**config.mk**
```make
export PLATFORM = asap7
export DESIGN_NAME = queue_ser_tx_flat
export DESIGN_NICKNAME = d
export VERILOG_FILES = /design/src/rtl/queue_ser_tx_pkg.sv /design/src/rtl/queue_ser_tx_if.sv /design/src/rtl/tx_baud_cnt.sv /design/src/rtl/queue_ser_tx.sv /design/src/flat_wrapper.sv
export SDC_FILE = /design/constraint.sdc
export NUM_CORES = 1
export LEC_CHECK = 0
export ABC_AREA = 1
export BUFFER_PORTS_ARGS = -buffer_cell BUFx2_ASAP7_75t_R
export CAP_MARGIN = 15
export CORE_UTILIZATION = 40
export CORNER = TC
export DETAILED_ROUTE_END_ITERATION = 6
export SYNTH_ARGS = -nofsm -noshare
export SYNTH_HDL_FRONTEND = slang
export SYNTH_SLANG_ARGS = --single-unit
export TNS_END_PERCENT = 20
```
**constraint.sdc**
```tcl
# times in ps, capacitances in fF
create_clock -name CLK -period 270 [get_ports CLK]
set_input_delay 13.5 -clock CLK [delete_from_list [all_inputs] [get_ports CLK]]
set_output_delay 13.5 -clock CLK [all_outputs]
set_load 0.5 [all_outputs]
```
**src/rtl/queue_ser_tx_pkg.sv**
```systemverilog
// rtl/queue_ser_tx_pkg.sv - shared queue definitions: FSM encoding and default sizing
package queue_ser_tx_pkg;

    localparam int DEF_W   = 8;
    localparam int DEF_DIV = 4;

    typedef enum logic [1:0] {
        ST_IDLE  = 2'd0,
        ST_START = 2'd1,
        ST_DATA  = 2'd2,
        ST_STOP  = 2'd3
    } state_e;

endpackage

```
**src/rtl/queue_ser_tx_if.sv**
```systemverilog
// rtl/queue_ser_tx_if.sv - queue-drain and serial-line signal bundle
interface queue_ser_tx_if import queue_ser_tx_pkg::*; #(
    parameter int W = DEF_W
);
    logic         EN;
    logic         EMPTY;
    logic [W-1:0] DQ;
    logic         RD;
    logic         TXD;
    logic         BUSY;

    modport master (output EN, EMPTY, DQ, input RD, TXD, BUSY);
    modport slave  (input EN, EMPTY, DQ, output RD, TXD, BUSY);
endinterface

```
**src/rtl/tx_baud_cnt.sv**
```systemverilog
// rtl/tx_baud_cnt.sv - bit-period divider with clear input and terminal count
module tx_baud_cnt import queue_ser_tx_pkg::*; #(
    parameter int DIV = DEF_DIV
) (
    input  logic clk_i,
    input  logic resetn_i,
    input  logic clr_i,
    output logic tc_o
);
    logic [7:0] cnt_q;
    logic [7:0] cnt_d;

    assign tc_o = (cnt_q == 8'(DIV - 1));

    // restart the period on clear or at the end of each period
    always_comb begin
        cnt_d = cnt_q + 8'd1;
        if (clr_i || tc_o) begin
            cnt_d = '0;
        end
    end

    // period counter register
    always_ff @(posedge clk_i) begin
        if (!resetn_i) begin
            cnt_q <= '0;
        end else begin
            cnt_q <= cnt_d;
        end
    end
endmodule

```
**src/rtl/queue_ser_tx.sv**
```systemverilog
// rtl/queue_ser_tx.sv - drains a FWFT queue onto a start/data/stop serial line
module queue_ser_tx import queue_ser_tx_pkg::*; #(
    parameter int W   = DEF_W,
    parameter int DIV = DEF_DIV
) (
    input  logic          CLK,
    input  logic          INIT_N,
    queue_ser_tx_if.slave bus
);
    localparam int BW = (W > 1) ? $clog2(W) : 1;

    state_e       state_q;
    logic [W-1:0] sr_q;
    logic [W-1:0] sr_shift;
    logic [BW-1:0] bit_q;
    logic         txd_q;
    logic         busy_q;
    logic         tc;
    logic         pop;

    // a word is popped only from IDLE, so frames can never overlap
    assign pop      = INIT_N && (state_q == ST_IDLE) && bus.EN && !bus.EMPTY;
    assign sr_shift = sr_q >> 1;

    assign bus.RD   = pop;
    assign bus.TXD  = txd_q;
    assign bus.BUSY = busy_q;

    tx_baud_cnt #(.DIV(DIV)) u_baud (
        .clk_i    (CLK),
        .resetn_i (INIT_N),
        .clr_i    (state_q == ST_IDLE),
        .tc_o     (tc)
    );

    // frame FSM with shift register, bit counter and registered line outputs
    always_ff @(posedge CLK) begin
        if (!INIT_N) begin
            state_q <= ST_IDLE;
            sr_q    <= '0;
            bit_q   <= '0;
            txd_q   <= 1'b1;
            busy_q  <= 1'b0;
        end else begin
            unique case (state_q)
                ST_IDLE: begin
                    if (pop) begin
                        sr_q    <= bus.DQ;
                        state_q <= ST_START;
                        txd_q   <= 1'b0;
                        busy_q  <= 1'b1;
                    end
                end
                ST_START: begin
                    if (tc) begin
                        state_q <= ST_DATA;
                        txd_q   <= sr_q[0];
                    end
                end
                ST_DATA: begin
                    if (tc) begin
                        sr_q <= sr_shift;
                        if (bit_q == BW'(W - 1)) begin
                            bit_q   <= '0;
                            state_q <= ST_STOP;
                            txd_q   <= 1'b1;
                        end else begin
                            bit_q <= bit_q + 1'b1;
                            txd_q <= sr_shift[0];
                        end
                    end
                end
                ST_STOP: begin
                    if (tc) begin
                        state_q <= ST_IDLE;
                        busy_q  <= 1'b0;
                    end
                end
                default: state_q <= ST_IDLE;
            endcase
        end
    end
endmodule

```
**src/flat_wrapper.sv**
```systemverilog
// flat-port wrapper written by rule: the top's interface ports become plain ports
module queue_ser_tx_flat import queue_ser_tx_pkg::*;
#(
    parameter int W   = DEF_W,
    parameter int DIV = DEF_DIV
)
  (CLK, INIT_N, bus_EN, bus_EMPTY, bus_DQ, bus_RD, bus_TXD, bus_BUSY);
  queue_ser_tx_if #(.W(W)) bus_i ();
  input  logic CLK;
  input  logic INIT_N;
  input wire logic [$bits(bus_i.EN)-1:0] bus_EN;
  input wire logic [$bits(bus_i.EMPTY)-1:0] bus_EMPTY;
  input wire logic [$bits(bus_i.DQ)-1:0] bus_DQ;
  output wire logic [$bits(bus_i.RD)-1:0] bus_RD;
  output wire logic [$bits(bus_i.TXD)-1:0] bus_TXD;
  output wire logic [$bits(bus_i.BUSY)-1:0] bus_BUSY;
  assign bus_i.EN = bus_EN;
  assign bus_i.EMPTY = bus_EMPTY;
  assign bus_i.DQ = bus_DQ;
  assign bus_RD = bus_i.RD;
  assign bus_TXD = bus_i.TXD;
  assign bus_BUSY = bus_i.BUSY;
  queue_ser_tx #(.W(W), .DIV(DIV)) u_core (.CLK(CLK), .INIT_N(INIT_N), .bus(bus_i));
endmodule
```
==> impl.org, run 1 <==
** Place
- The congestion estimate from routability-driven global placement came to 0.482.
- Buffers placed on the I/O ports in this run total 14.
- The wire-length estimate of the detail-placed layout is 236 um.

** Logic synthesis
- The number of nets in the synthesized netlist is 165.
- For this run, the register share of the synthesized area comes to 0.340.
- The biggest area contributor in the post-synthesis netlist is DFFHQNx1_ASAP7_75t_R.
- Of the total synthesized cell area, the portion taken by XOR and XNOR cells is 0.0488.
- Of the total synthesized cell area, the portion taken by AND, OR, NAND and NOR gates is 0.318.
- Top area cells in the synthesized netlist :: DFFHQNx1_ASAP7_75t_R 34%, AOI21x1_ASAP7_75t_R 10%, NAND2x1_ASAP7_75t_R 9.3%
- Yosys Warn Count :: 1
- Post-synthesis compound-gate area fraction :: 0.231
- A synthesized cell averages 0.129 um^2.
- Post-synthesis instance area :: 19.7 um^2
- Counting flops and latches in the post-synthesis netlist gives 23.
- Post-synthesis instance total :: 153
- Number of library cell types mapped by synthesis :: 23
- Largest family of logic cells by synthesized area :: simple AND/OR/NAND/NOR gates
- The share of synthesized area in the top cell type comes to 0.340.
- Of the total synthesized cell area, the portion taken by full adders, half adders and majority gates is 0.

** STA
- Maximum achievable frequency :: 3790 MHz
- The count of final hold-check violations came to 0.
- Clock tree skew after final layout :: 4.85 ps
- Pins Over Slew Limit :: 0
- Number of setup violations in the final report :: 0
- Final hold analysis gives a worst-case slack of 1.76 ps.
- For the finished layout, the period the worst path requires is 264 ps.
- Final clock period utilization by the worst path :: 0.977
- Measured slew at the worst slew-check pin :: 60.2 ps
- Setup repair after global routing missed its margin :: yes
- The worst pin sits at a relative slew slack of 0.812.

** Setup path
- Of all nets on the critical path, the largest fanout is 13.
- Critical path launch point type :: register
- On the worst path, the slowest cell contributes a delay of 76 ps.
- Library cell contributing the largest single delay on the critical path :: DFFHQNx1_ASAP7_75t_R
- The startpoint identified for the worst register-to-register timing path is u_core.state_q[1].
- Required time worst endpoint :: 257 ps
- The worst setup path is captured at a primary output.
- Endpoint of the lowest-slack register-to-register path :: u_core.sr_q[4]
- Critical path class :: register to primary output
- Data arrival time of the worst path :: 250 ps
- For flop-to-flop paths, the worst setup slack is 25 ps.
- The signal on the critical path passes through NAND2x2 > NOR3x2 > BUFx3 > BUFx2.
- Worst Reg-to-Reg Cells :: 7

** Hold path
- The path with the worst hold slack has its endpoint at u_core.state_q[1].
- Tightest Hold Check Type :: primary input to register
- HP Start :: INIT_N
- Number of cells on the worst hold path :: 4

** GRT
- Combined global-route utilization of all metal layers :: 0.0521
- In the global route stage, M3 resource usage came out at 0.102.
- M2 track utilization from global routing :: 0.117
- After global routing the overflow that remains totals 0.
- Wire length of the first global-routing pass :: 532 um
- Entering global routing, the biggest net connects 16 pins.
- The via count of the first global-routing pass is 1251.
- The global routing stage identified its most utilized layer as M2.
- M4 demand-to-capacity share in global routing :: 0.0172

** Routing
- Vias post-DR :: 1215
- In the routed layout, each cell is associated on average with a via count of 5.21.
- For this run, the detailed router's first-pass iteration total came to 3.
- The first routing iteration left 23 violations.
- Dividing the detail-routed wire length by the instance count gives 1.29 um.
- After detailed routing, the total wire length is 300 um.
- DRC viols :: 0
- In this run the remaining antenna-violating nets after routing total 0.

** Pwr
- Overall power :: 173 uW
- Internal power comes to 129 uW.
- The share of total power dissipated in combinational logic is 0.133.
- Sequential power share :: 0.601
- Power spread over the standard cell area amounts to 7380 mW/mm^2.
- Of the total power, the share spent switching nets is 0.257.
- Portion of total power attributed to the clock network :: 0.266
- The worst-case IR drop observed on VDD is 1.85 mV.
- The analysis attributes to net switching a power of 44.6 uW.
- Leakage power summed over all cells :: 0.0197 uW

** Clocking
- Counting every sink on the clock net gives 23.
- Clock-pin slew was measured on the worst setup and hold paths at 40 ps.
- The tree is rooted in a BUFx2_ASAP7_75t_R.
- Total number of H-tree levels :: 1
- For the worst-skew pair, the clock arrives at the later sink with an insertion delay of 49 ps.
- In this run, CTS created clock tree buffers numbering 3.
- TritonCTS clock tree :: done
- Bufs on Longest Clock Path :: 2

** Floorplanning
- Total I/O pin count :: 15
- From bottom edge to top edge, the die measures 9.02 um.
- Placeable core region :: 47.0 um^2
- Starting density of the core :: 0.419
- The die is 9.02 um wide.
- Die Footprint :: 81.4 um^2
- In this run the core area contains 25 standard-cell rows.

** Finish
- From synthesis to final layout, the design area changed by 19.0%.
- Share of layout cells above drive strength 1 :: 0.311
- The repair_antennas step left the layout with diodes totalling 0.
- The final layout contains 196 nets.
- Fill cell count :: 253

** Flow run
- Across the run, the number of max-cap violations was 0.

** Run status
- Outcome :: finished, final reports clean
per-layer routing:
layer  up-vias  wire length, um
M7           -                0
M6           0                0
M5           0                5
M4           7               17
M3          28              146
M2         635              131
M1         545                -
cell type report:
type                    count  area (um^2)  area share
flip-flops and latches     23         6.71       0.286
clock buffers               4        0.292      0.0124
inverters                  20        0.919      0.0392
well taps                  50         1.46      0.0622
repair buffers             29         2.25      0.0957
multi-input cells         107         11.8       0.505
sequential cells by signal (all words and copies together), names as in the netlist:
name and flops:
u_core.sr_q 8, u_core.state_q 2, u_core.bit_q 3, u_core.bus.TXD 1
u_core.bus.BUSY 1, u_core.u_baud.cnt_q 8
worst max path at each step:
stage | startpoint | depth (start not counted) | end | slack [ps]
2_1_floorplan | u_core.state_q[0] | 5 | u_core.sr_q[0] | 25
3_3_place_gp | u_core.u_baud.cnt_q[0] | 6 | u_core.sr_q[4] | 19
3_5_place_dp | u_core.u_baud.cnt_q[0] | 6 | u_core.sr_q[7] | 14
4_1_cts | u_core.state_q[1] | 4 | bus_RD | 5
5_1_grt | u_core.state_q[1] | 4 | bus_RD | -4
6_report | u_core.state_q[1] | 4 | bus_RD | 6
critical path, delay by kind of cell, from the launching register on:
family	cells	cell delay, ps
simple gates	2	53
buf+inv	2	67
flops	1	76
stage by stage:
step	utilization	TNS [ps]	setup slack, ps	instance area [um^2]	std cells
floorplan	-	0	24.7	19.7	153
detailed placement	0.473	0	13.9	22.2	218
finish	0.499	0	6.27	23.5	233
global placement	0.473	0	19.5	22.2	218
global route	0.499	-3.50	-3.50	23.5	233
CTS	0.496	0	5.01	23.3	232
power groups by stage:
stage | combinational [uW] | clock (uW) | sequential (uW)
finish | 23.1 | 46.0 | 104
global route | 24.4 | 50.3 | 104
CTS | 22.9 | 47.3 | 104
detailed placement | 20.4 | 0 | 109
global placement | 20.1 | 0 | 109
floorplan | 14.6 | 0 | 109
what timing repair did:
| item | 4_1_cts | 5_1_grt |
|---|---|---|
| setup buffers | 0 | 1 |
| pin swaps | 0 | 1 |
| hold endpoints to repair | 10 | 0 |
| endpoints found under the setup margin | 1 | 7 |
| hold buffers | 10 | 0 |
| resized for setup | 1 | 0 |
cell usage after synthesis (all sizes together):
cell	number
NAND2	25
DFFHQN	23
INV	20
NOR2	19
AOI21	17
AO21	14
OAI21	10
AND2	6
XOR2	5
NOR3	4
BUF	3
AND3	2
NAND3	2
AOI211	1
OR3	1
XNOR2	1
cell usage in the layout, fill, tap and decap left out, drive strengths merged, types with 2 or more instances in the layout:
master | Yosys | final
BUF | 3 | 33
NAND2 | 25 | 25
DFFHQN | 23 | 23
INV | 20 | 20
NOR2 | 19 | 19
AOI21 | 17 | 17
AO21 | 14 | 14
OAI21 | 10 | 10
AND2 | 6 | 6
XOR2 | 5 | 5
NOR3 | 4 | 4
AND3 | 2 | 2
NAND3 | 2 | 2
cells by family (layout without fill, tap and decap cells):
logic type	count (synthesis)	in the layout
AND/OR/NAND/NOR	59	59
AO/OA/AOI/OAI	42	42
flip-flops	23	23
buffers and inverters	23	53
XOR/XNOR	6	6
(Power assumes the default switching activity.)
==> run 2, diff against run 1 <==
- ABC_AREA: 1 -> 0
- RECOVER_POWER: not set -> 25
- clock period: 270 -> 299 ps (I/O delays scaled with it)
==> impl.org, run 2 <==
** Run status
- Outcome :: finished, final reports clean

** STA
- The minimum setup slack in the final design was 30.1 ps (+23.9 ps).
- Hold slack :: 9.63 ps (+7.87 ps)
- The transition at the pin with the smallest max-transition slack came to 88.0 ps (+27.8 ps).
- Maximum achievable frequency :: 3720 MHz
- Pins Over Slew Limit :: 0 (unchanged)
- The setup TNS after final layout was 0 ps (unchanged).
- Slew Limit Headroom :: 0.725 (-0.0868)
- Setup repair after global routing left no endpoint under its margin.
- Clock tree skew after final layout :: 5.70 ps (+0.846 ps)
- Of the available clock period, the critical path in the final layout requires 0.899.
- The worst path needs 269 ps of the cycle, external delays included.
- Final hold violation count :: 0 (unchanged)
- The final-report setup violation count is 0 (unchanged).

** Floorplanning
- The vertical die dimension was 8.51 um (-5.7%).
- The core outline area was 39.9 um^2 (-15%).
- Row Count :: 23 (-8.0%)
- Starting density of the core :: 0.424 (+0.00496)
- Die Footprint :: 72.3 um^2 (-11%)
- The floorplan die width came to 8.51 um (-5.7%).
- The number of top-level pins came to 15 (unchanged).

** Routing
- The number of remaining DRC errors is 0 (unchanged).
- Sum of routed wire length over all layers :: 282 um (-6.0%)
- The number of iterations in the first detailed-routing pass was 2 (-1).
- Mean routed wirelength per cell :: 1.44 um (+12%)
- The remaining antenna violation count came to 0 (unchanged).
- DRC violation total after the first TritonRoute iteration :: 23 (unchanged)
- The total vias in the final route is 1162 (-4.4%).
- The detailed-route vias per instance came to 5.93 (+14%).

** Clocking
- The cell sitting at the root of the clock tree is a BUFx2_ASAP7_75t_R.
- The clock latency reported for the late side of the worst-skew pair was 49 ps (about the same).
- The post-CTS setup buffer count was 0 (unchanged).
- TritonCTS clock tree :: done
- The clock buffer count from CTS was 3 (unchanged).
- The clock edge transition at the registers on the reported setup and hold paths came to 40 ps (about the same).
- Clock Sinks :: 23 (unchanged)
- Bufs on Longest Clock Path :: 2 (unchanged)
- The number of H-tree levels came to 1 (unchanged).

** Setup path
- Critical path class :: register to register
- Largest stage delay, worst path :: 70 ps (-6 ps)
- Largest delay share family, worst path :: simple AND/OR/NAND/NOR gates
- The combined buffer and inverter count along the critical path came to 0 (-2).
- STA classifies the critical path startpoint as a register.
- Data arrival time of the worst path :: 319 ps (+69 ps)
- Traced cell by cell, the critical path runs through AND4x1 > AND5x2 > NOR2x1 > OA211x2.
- Library cell contributing the largest single delay on the critical path :: DFFHQNx1_ASAP7_75t_R
- Required time worst endpoint :: 349 ps (+92 ps)
- Element type at the critical path end :: register
- The largest driver fanout on the critical path was 14 (+1).

** Finish
- Net count, final :: 163 (-17%)
- The count of antenna diodes in the layout was 0 (unchanged).
- In the final layout, the registers with the most flip-flops are u_core.sr_q x8, u_core.u_baud.cnt_q x8, u_core.bit_q x3.
- Compared with the post-synthesis result, the final layout area differs by 15.8%.
- Most common cell after layout, fill and taps aside :: DFFHQNx1_ASAP7_75t_R
- Top library cells by usage in the layout, fill and taps aside :: 23 x DFFHQNx1_ASAP7_75t_R, 21 x BUFx2_ASAP7_75t_R, 17 x INVx1_ASAP7_75t_R
- Design Area, Final :: 19.6 um^2 (-16%)
- Share of layout cells above drive strength 1 :: 0.340 (+0.0285)

** Logic synthesis
- Number of synthesized register bits :: 23 (unchanged)
- The synthesized area divided by synthesized cell count was 0.129 um^2 (+0.29%).
- Yosys attributes the largest share of cell area to DFFHQNx1_ASAP7_75t_R 40%, AND3x1_ASAP7_75t_R 7.2%, OA211x2_ASAP7_75t_R 6.2%.
- Most frequently used flop master after synthesis :: DFFHQNx1_ASAP7_75t_R
- The total number of yosys warnings was 1 (unchanged).
- The fraction of the yosys area taken by sequential cells is 0.396 (+0.0560).
- The proportion of netlist area held by the largest area contributor was 0.396 (+0.0560).
- The share of async-settable or async-resettable flops after synthesis came to 0 (unchanged).
- The commonest cells after synthesis are 23 x DFFHQNx1_ASAP7_75t_R, 17 x INVx1_ASAP7_75t_R, 14 x AND3x1_ASAP7_75t_R.
- Syn Nets :: 143 (-13%)
- The post-synthesis cell area was 16.9 um^2 (-14%).
- The most common cell in the synthesized netlist is DFFHQNx1_ASAP7_75t_R.
- Post-synthesis instance total :: 131 (-14%)
- The biggest area contributor in the post-synthesis netlist is DFFHQNx1_ASAP7_75t_R.
- The count of distinct cell types in the synthesized netlist came to 28 (+22%).

** GRT
- GR Overflow Total :: 0 (unchanged)
- The via count of the first global-routing pass came to 1159 (-7.4%).
- The total routing usage reported by global routing was 0.0538 (+0.00171).
- Largest net degree at the start of global routing :: 19 (+3)
- Wire length of the first global-routing pass :: 489 um (-8.1%)

** Place
- The post-placement cell area came to 19.1 um^2 (-14%).
- The number of I/O port buffers came to 14 (unchanged).
- The post-detailed-placement half-perimeter wirelength came to 201 um (-14%).
- Worst setup slack after placement :: 37.4 ps (+23.6 ps)
- The final weighted congestion of routability-driven global placement was 0.470 (-2.4%).

** Flow run
- The max capacitance violation total came to 0 (unchanged).

** Pwr
- Peak ir drop on the vdd network :: 2.46 mV (+33%)
- Internal portion of total power :: 117 uW (-8.9%)
- The leakage power was 0.0176 uW (-10%).
- Switching share of power :: 0.235 (-0.0222)
- PD cells :: 7820 mW/mm^2 (+5.9%)
- Portion of total power attributed to the clock network :: 0.266 (about the same)
- Sequential power share :: 0.619 (+0.018)
- The switching power is 36.0 uW (-19%).
- Proportion of power drawn by combinational gates :: 0.115 (-0.018)

** Hold path
- Tightest Hold Check Type :: primary input to register
==> run 2: cell count changes in the layout (fill, tap and decap cells not counted), moves of 3 or more <==
cell                 before  now
AOI21x1_ASAP7_75t_R      17    0
AND3x1_ASAP7_75t_R        2   14
NAND2x1_ASAP7_75t_R      20    8
NOR2x1_ASAP7_75t_R       16    4
OR3x1_ASAP7_75t_R         1   11
OA211x2_ASAP7_75t_R       0    9
OAI21x1_ASAP7_75t_R      10    1
BUFx2_ASAP7_75t_R        28   21
NAND2x2_ASAP7_75t_R       5    0
AO21x1_ASAP7_75t_R       14   11
NOR2x2_ASAP7_75t_R        3    0
==> run 2: cells by family (layout without fill, tap and decap cells) <==
family / count (synthesis) / after routing / synth area share
buffers and inverters: 23 / 42 / 0.0758
AOI/OAI and AO/OA: 26 / 26 / 0.169
xor gates and xnor gates: 4 / 4 / 0.0388
and+or+nand+nor: 55 / 55 / 0.320
DFF: 23 / 23 / 0.396
==> run 2: worst register-to-register path, delay by kind of cell (launching register included) <==
kind | cells | stage delay, ps
simple gates | 3 | 159
flops | 1 | 70
compound gates | 1 | 42
==> run 2: through the flow <==
step / cells / utilization / total power, uW
after CTS: 196 / 0.491 / 155
after global placement: 189 / 0.479 / 116
after detailed placement: 189 / 0.479 / 116
after global routing: 196 / 0.491 / 158
after floorplan: 131 / - / 111
final: 196 / 0.491 / 153
==> run 2: worst paths after layout <==
check	cells after the start	startpoint	slack, ps	end
setup / recovery	4	u_core.u_baud.cnt_q[2]	30	u_core.sr_q[1]
hold / removal	3	bus_DQ[3]	10	u_core.sr_q[3]
setup reg to reg	4	u_core.u_baud.cnt_q[2]	30	u_core.sr_q[1]
hold reg to reg	2	u_core.u_baud.cnt_q[6]	67	u_core.u_baud.cnt_q[6]
==> run 2: cell type report <==
cell class | instances | area (um^2)
repair buffers | 21 | 1.59
flip-flops and latches | 23 | 6.71
inverters | 17 | 0.744
fillers | 209 | 20.3
well taps | 46 | 1.34
clock buffers | 4 | 0.292
multi-input cells | 85 | 8.92
==> run 2: power groups by stage <==
stage	Sequential [uW]	Clock (uW)	Combinational [uW]
global placement	98.9	0	16.8
finish	94.8	40.7	17.7
detailed placement	99.0	0	17.0
global route	94.9	44.7	18.7
floorplan	98.7	0	12.5
CTS	94.8	42.1	17.7
==> run 2: metal layers <==
metal  track usage  wire length, um  vias to the layer above
M1               -                -                      490
M2           0.117              114                      617
M3           0.107              136                       41
M4          0.0143               15                       14
M5          0.0244               16                        0
M6               0                0                        0
M7               0                0                        -
==> run 2: repair_timing <==
item / CTS / global route
hold endpoints to repair: 2 / 0
gates resized for setup: 0 / 0
hold buffers: 3 / 0
==> run 3, diff against run 2 <==
- CORE_UTILIZATION: 40 -> 50
- PLACE_DENSITY: not set -> 0.72
==> impl.org, run 3 (synthesized netlist as in run 2, its figures left out) <==
** Routing
- Number of detailed-route iterations in the first pass :: 2 (unchanged)
- The average routed wire per standard cell was 1.41 um (-2.3%).
- The number of remaining DRC errors was 0 (unchanged).
- Count of nets left with antenna violations after detail routing :: 0 (unchanged)
- Post-detailed-route via-to-cell ratio :: 6.06 (+2.3%)
- The total detailed-routing wirelength came to 267 um (-5.3%).
- Vias post-DR :: 1152 (-0.86%)
- DRC violation total after the first TritonRoute iteration :: 30 (+30%)

** STA
- Final hold violation count :: 0 (unchanged)
- Final clock period utilization by the worst path :: 0.910 (+0.0105)
- Shortest period the worst path allows :: 272 ps (+3.12 ps)
- Measured slew at the worst slew-check pin :: 114 ps (+25.9 ps)
- The setup skew after layout was 5.05 ps (-0.653 ps).
- Final sum of negative setup slack :: 0 ps (unchanged)
- Maximum achievable frequency :: 3680 MHz (-1.1%)
- Pins Over Slew Limit :: 0 (unchanged)
- Setup repair after global routing missed its margin :: no
- Number of setup violations in the final report :: 0 (unchanged)
- Slew Limit Headroom :: 0.644 (-0.0810)

** Finish
- Area growth from synthesis to layout :: 14.9%
- Net count, final :: 161 (-1.2%)
- Largest registers ranked by flip-flop count :: u_core.sr_q x8, u_core.u_baud.cnt_q x8, u_core.bit_q x3
- Leaving out fill and tap cells, the most frequent cell in the layout is DFFHQNx1_ASAP7_75t_R.
- Share of layout cells above drive strength 1 :: 0.338 (-0.00216)
- Top library cells by usage in the layout, fill and taps aside :: 23 x DFFHQNx1_ASAP7_75t_R, 20 x BUFx2_ASAP7_75t_R, 17 x INVx1_ASAP7_75t_R
- Antenna cell count :: 0 (unchanged)
- The number of standard cells in the layout, taps in and fillers out came to 190 (-3.1%).
- Fin util :: 0.594 (+0.103)
- Fill cell count :: 196 (-6.2%)

** Setup path
- Data arrival time of the worst path :: 257 ps (-62 ps)
- Critical path launch point type :: register
- The largest driver fanout on the critical path came to 14 (unchanged).
- CP Capture Point :: bus_RD
- Element type at the critical path end :: primary output
- In this run the worst setup path begins at u_core.state_q[1].
- Critical path class :: register to primary output
- The worst endpoint required time is 284 ps (-65 ps).
- The depth of the most critical reg-to-reg path is 4 (unchanged).
- Endpoint of the lowest-slack register-to-register path :: u_core.sr_q[7]
- Critical register-to-register path startpoint :: u_core.u_baud.cnt_q[2]
- The register-to-register setup slack came to 27 ps (-3 ps).

** Pwr
- The switching part of the total power was 0.221 (-0.0138).
- The clock share of power is 0.316 (+0.050).
- The design internal power came to 127 uW (+8.8%).
- The sequential share of power is 0.581 (-0.038).
- Overall power :: 164 uW (+6.8%)
- Peak ir drop on the vdd network :: 5.14 mV (+110%)
- The switching power was 36.2 uW (+0.58%).
- The leakage power came to 0.0176 uW (-0.24%).
- PD cells :: 8410 mW/mm^2 (+7.6%)
- Proportion of power drawn by combinational gates :: 0.103 (-0.012)

** Place
- The number of placed instances with taps included was 183 (-3.2%).
- The post-detailed-placement half-perimeter wirelength came to 195 um (-3.1%).
- Buffers on Ports :: 14 (unchanged)
- RD Place Congestion :: 0.471 (+0.11%)

** Clocking
- Post-CTS resize count :: 0 (unchanged)
- The number of H-tree levels came to 1 (unchanged).
- TritonCTS built the clock tree.
- The worst-case clock buffer depth came to 2 (unchanged).
- The clock latency reported for the late side of the worst-skew pair came to 49 ps (about the same).
- The post-CTS setup buffer count came to 0 (unchanged).
- Clock-pin slew reported for the worst setup and hold paths after clock tree synthesis :: 40 ps (about the same)
- Clock tree synthesis selected as its root buffer the cell BUFx2_ASAP7_75t_R.
- Number of buffers added by the clock tree synthesis step :: 3 (unchanged)
- Clock Sinks :: 23 (unchanged)

** GRT
- Wire length of the first global-routing pass :: 452 um (-7.6%)
- Number of global-route vias before repair :: 1093 (-5.7%)
- GR Overflow Total :: 0 (unchanged)
- The pin count of the biggest net entering global routing came to 19 (unchanged).
- The M4 layer usage reported by global route came to 0.0194 (+0.00515).
- M2 track utilization from global routing :: 0.139 (+0.0217)
- After global routing, the most crowded layer is M2.
- The M3 track demand over resource in global routing came to 0.106 (-0.000818).
- The total routing usage reported by global routing came to 0.0580 (+0.00418).

** Flow run
- The max capacitance violation total came to 0 (unchanged).

** Floorplanning
- Row Count :: 21 (-8.7%)
- Die height :: 7.82 um (-8.1%)
- The starting density of the core is 0.517 (+0.0925).
- The floorplan die width came to 7.82 um (-8.1%).
- Placeable core region :: 32.8 um^2 (-18%)
- The number of top-level pins is 15 (unchanged).
- Die Footprint :: 61.1 um^2 (-16%)

** Run status
- The flow ran to the end, and the final reports show no timing, DRC or antenna violations.

** Hold path
- The min-delay analysis places its worst path in the category primary input to register.
[run 3: cell types whose count changed in the layout (fill, tap and decap cells not counted), sizes merged]
| cell | change |
|---|---|
| BUF | -2 |
[run 3: how the worst min path moves through the flow]
stage | start | to | depth (start not counted)
CTS | bus_DQ[2] | u_core.sr_q[2] | 3
detailed placement | bus_DQ[7] | u_core.sr_q[7] | 2
finish | bus_DQ[2] | u_core.sr_q[2] | 3
floorplan | bus_DQ[7] | u_core.sr_q[7] | 1
global route | bus_DQ[2] | u_core.sr_q[2] | 3
global placement | bus_DQ[7] | u_core.sr_q[7] | 2
[run 3: worst max-delay path: stages (launching register included)]
cell	delay (ps)
DFFHQNx1_ASAP7_75t_R	79
AND5x1_ASAP7_75t_R	91
BUFx2_ASAP7_75t_R	37
[run 3: power groups by stage]
stage,registers (uW),logic (uW),clock network [uW]
5_1_grt,95.2,17.7,54.8
4_1_cts,95.1,16.8,52.5
6_report,95.1,16.8,51.7
3_3_place_gp,99.2,16.0,0
3_5_place_dp,99.3,16.1,0
2_1_floorplan,98.7,12.5,0
[run 3: layer usage]
| metal | wire length, um | vias up |
|---|---|---|
| M7 | 0 | - |
| M6 | 0 | 0 |
| M5 | 6 | 0 |
| M4 | 25 | 7 |
| M3 | 118 | 64 |
| M2 | 115 | 595 |
| M1 | - | 486 |
[run 3: area by class of cell]
cell class	count	area, um^2	area share
Sequential cell	23	6.71	0.345
Multi-Input combinational cell	85	8.94	0.460
Tap cell	42	1.22	0.0630
Clock buffer	4	0.423	0.0217
Timing Repair Buffer	19	1.41	0.0727
Inverter	17	0.744	0.0382
[run 3: what timing repair did]
item                                    in CTS  in global routing
endpoints found under the setup margin       0                  0
endpoints found under the hold margin        2                  0
hold buffers                                 3                  0
[run 3: stage by stage]
stage / area, um^2 / worst slack, ps / hold slack (ps)
2_1_floorplan: 16.9 / 53.9 / 21.9
3_3_place_gp: 18.8 / 38.3 / 39.3
3_5_place_dp: 18.8 / 35.9 / 39.6
4_1_cts: 19.4 / 26.4 / 10.4
5_1_grt: 19.4 / 16.3 / 8.35
6_report: 19.4 / 27.0 / 11.2
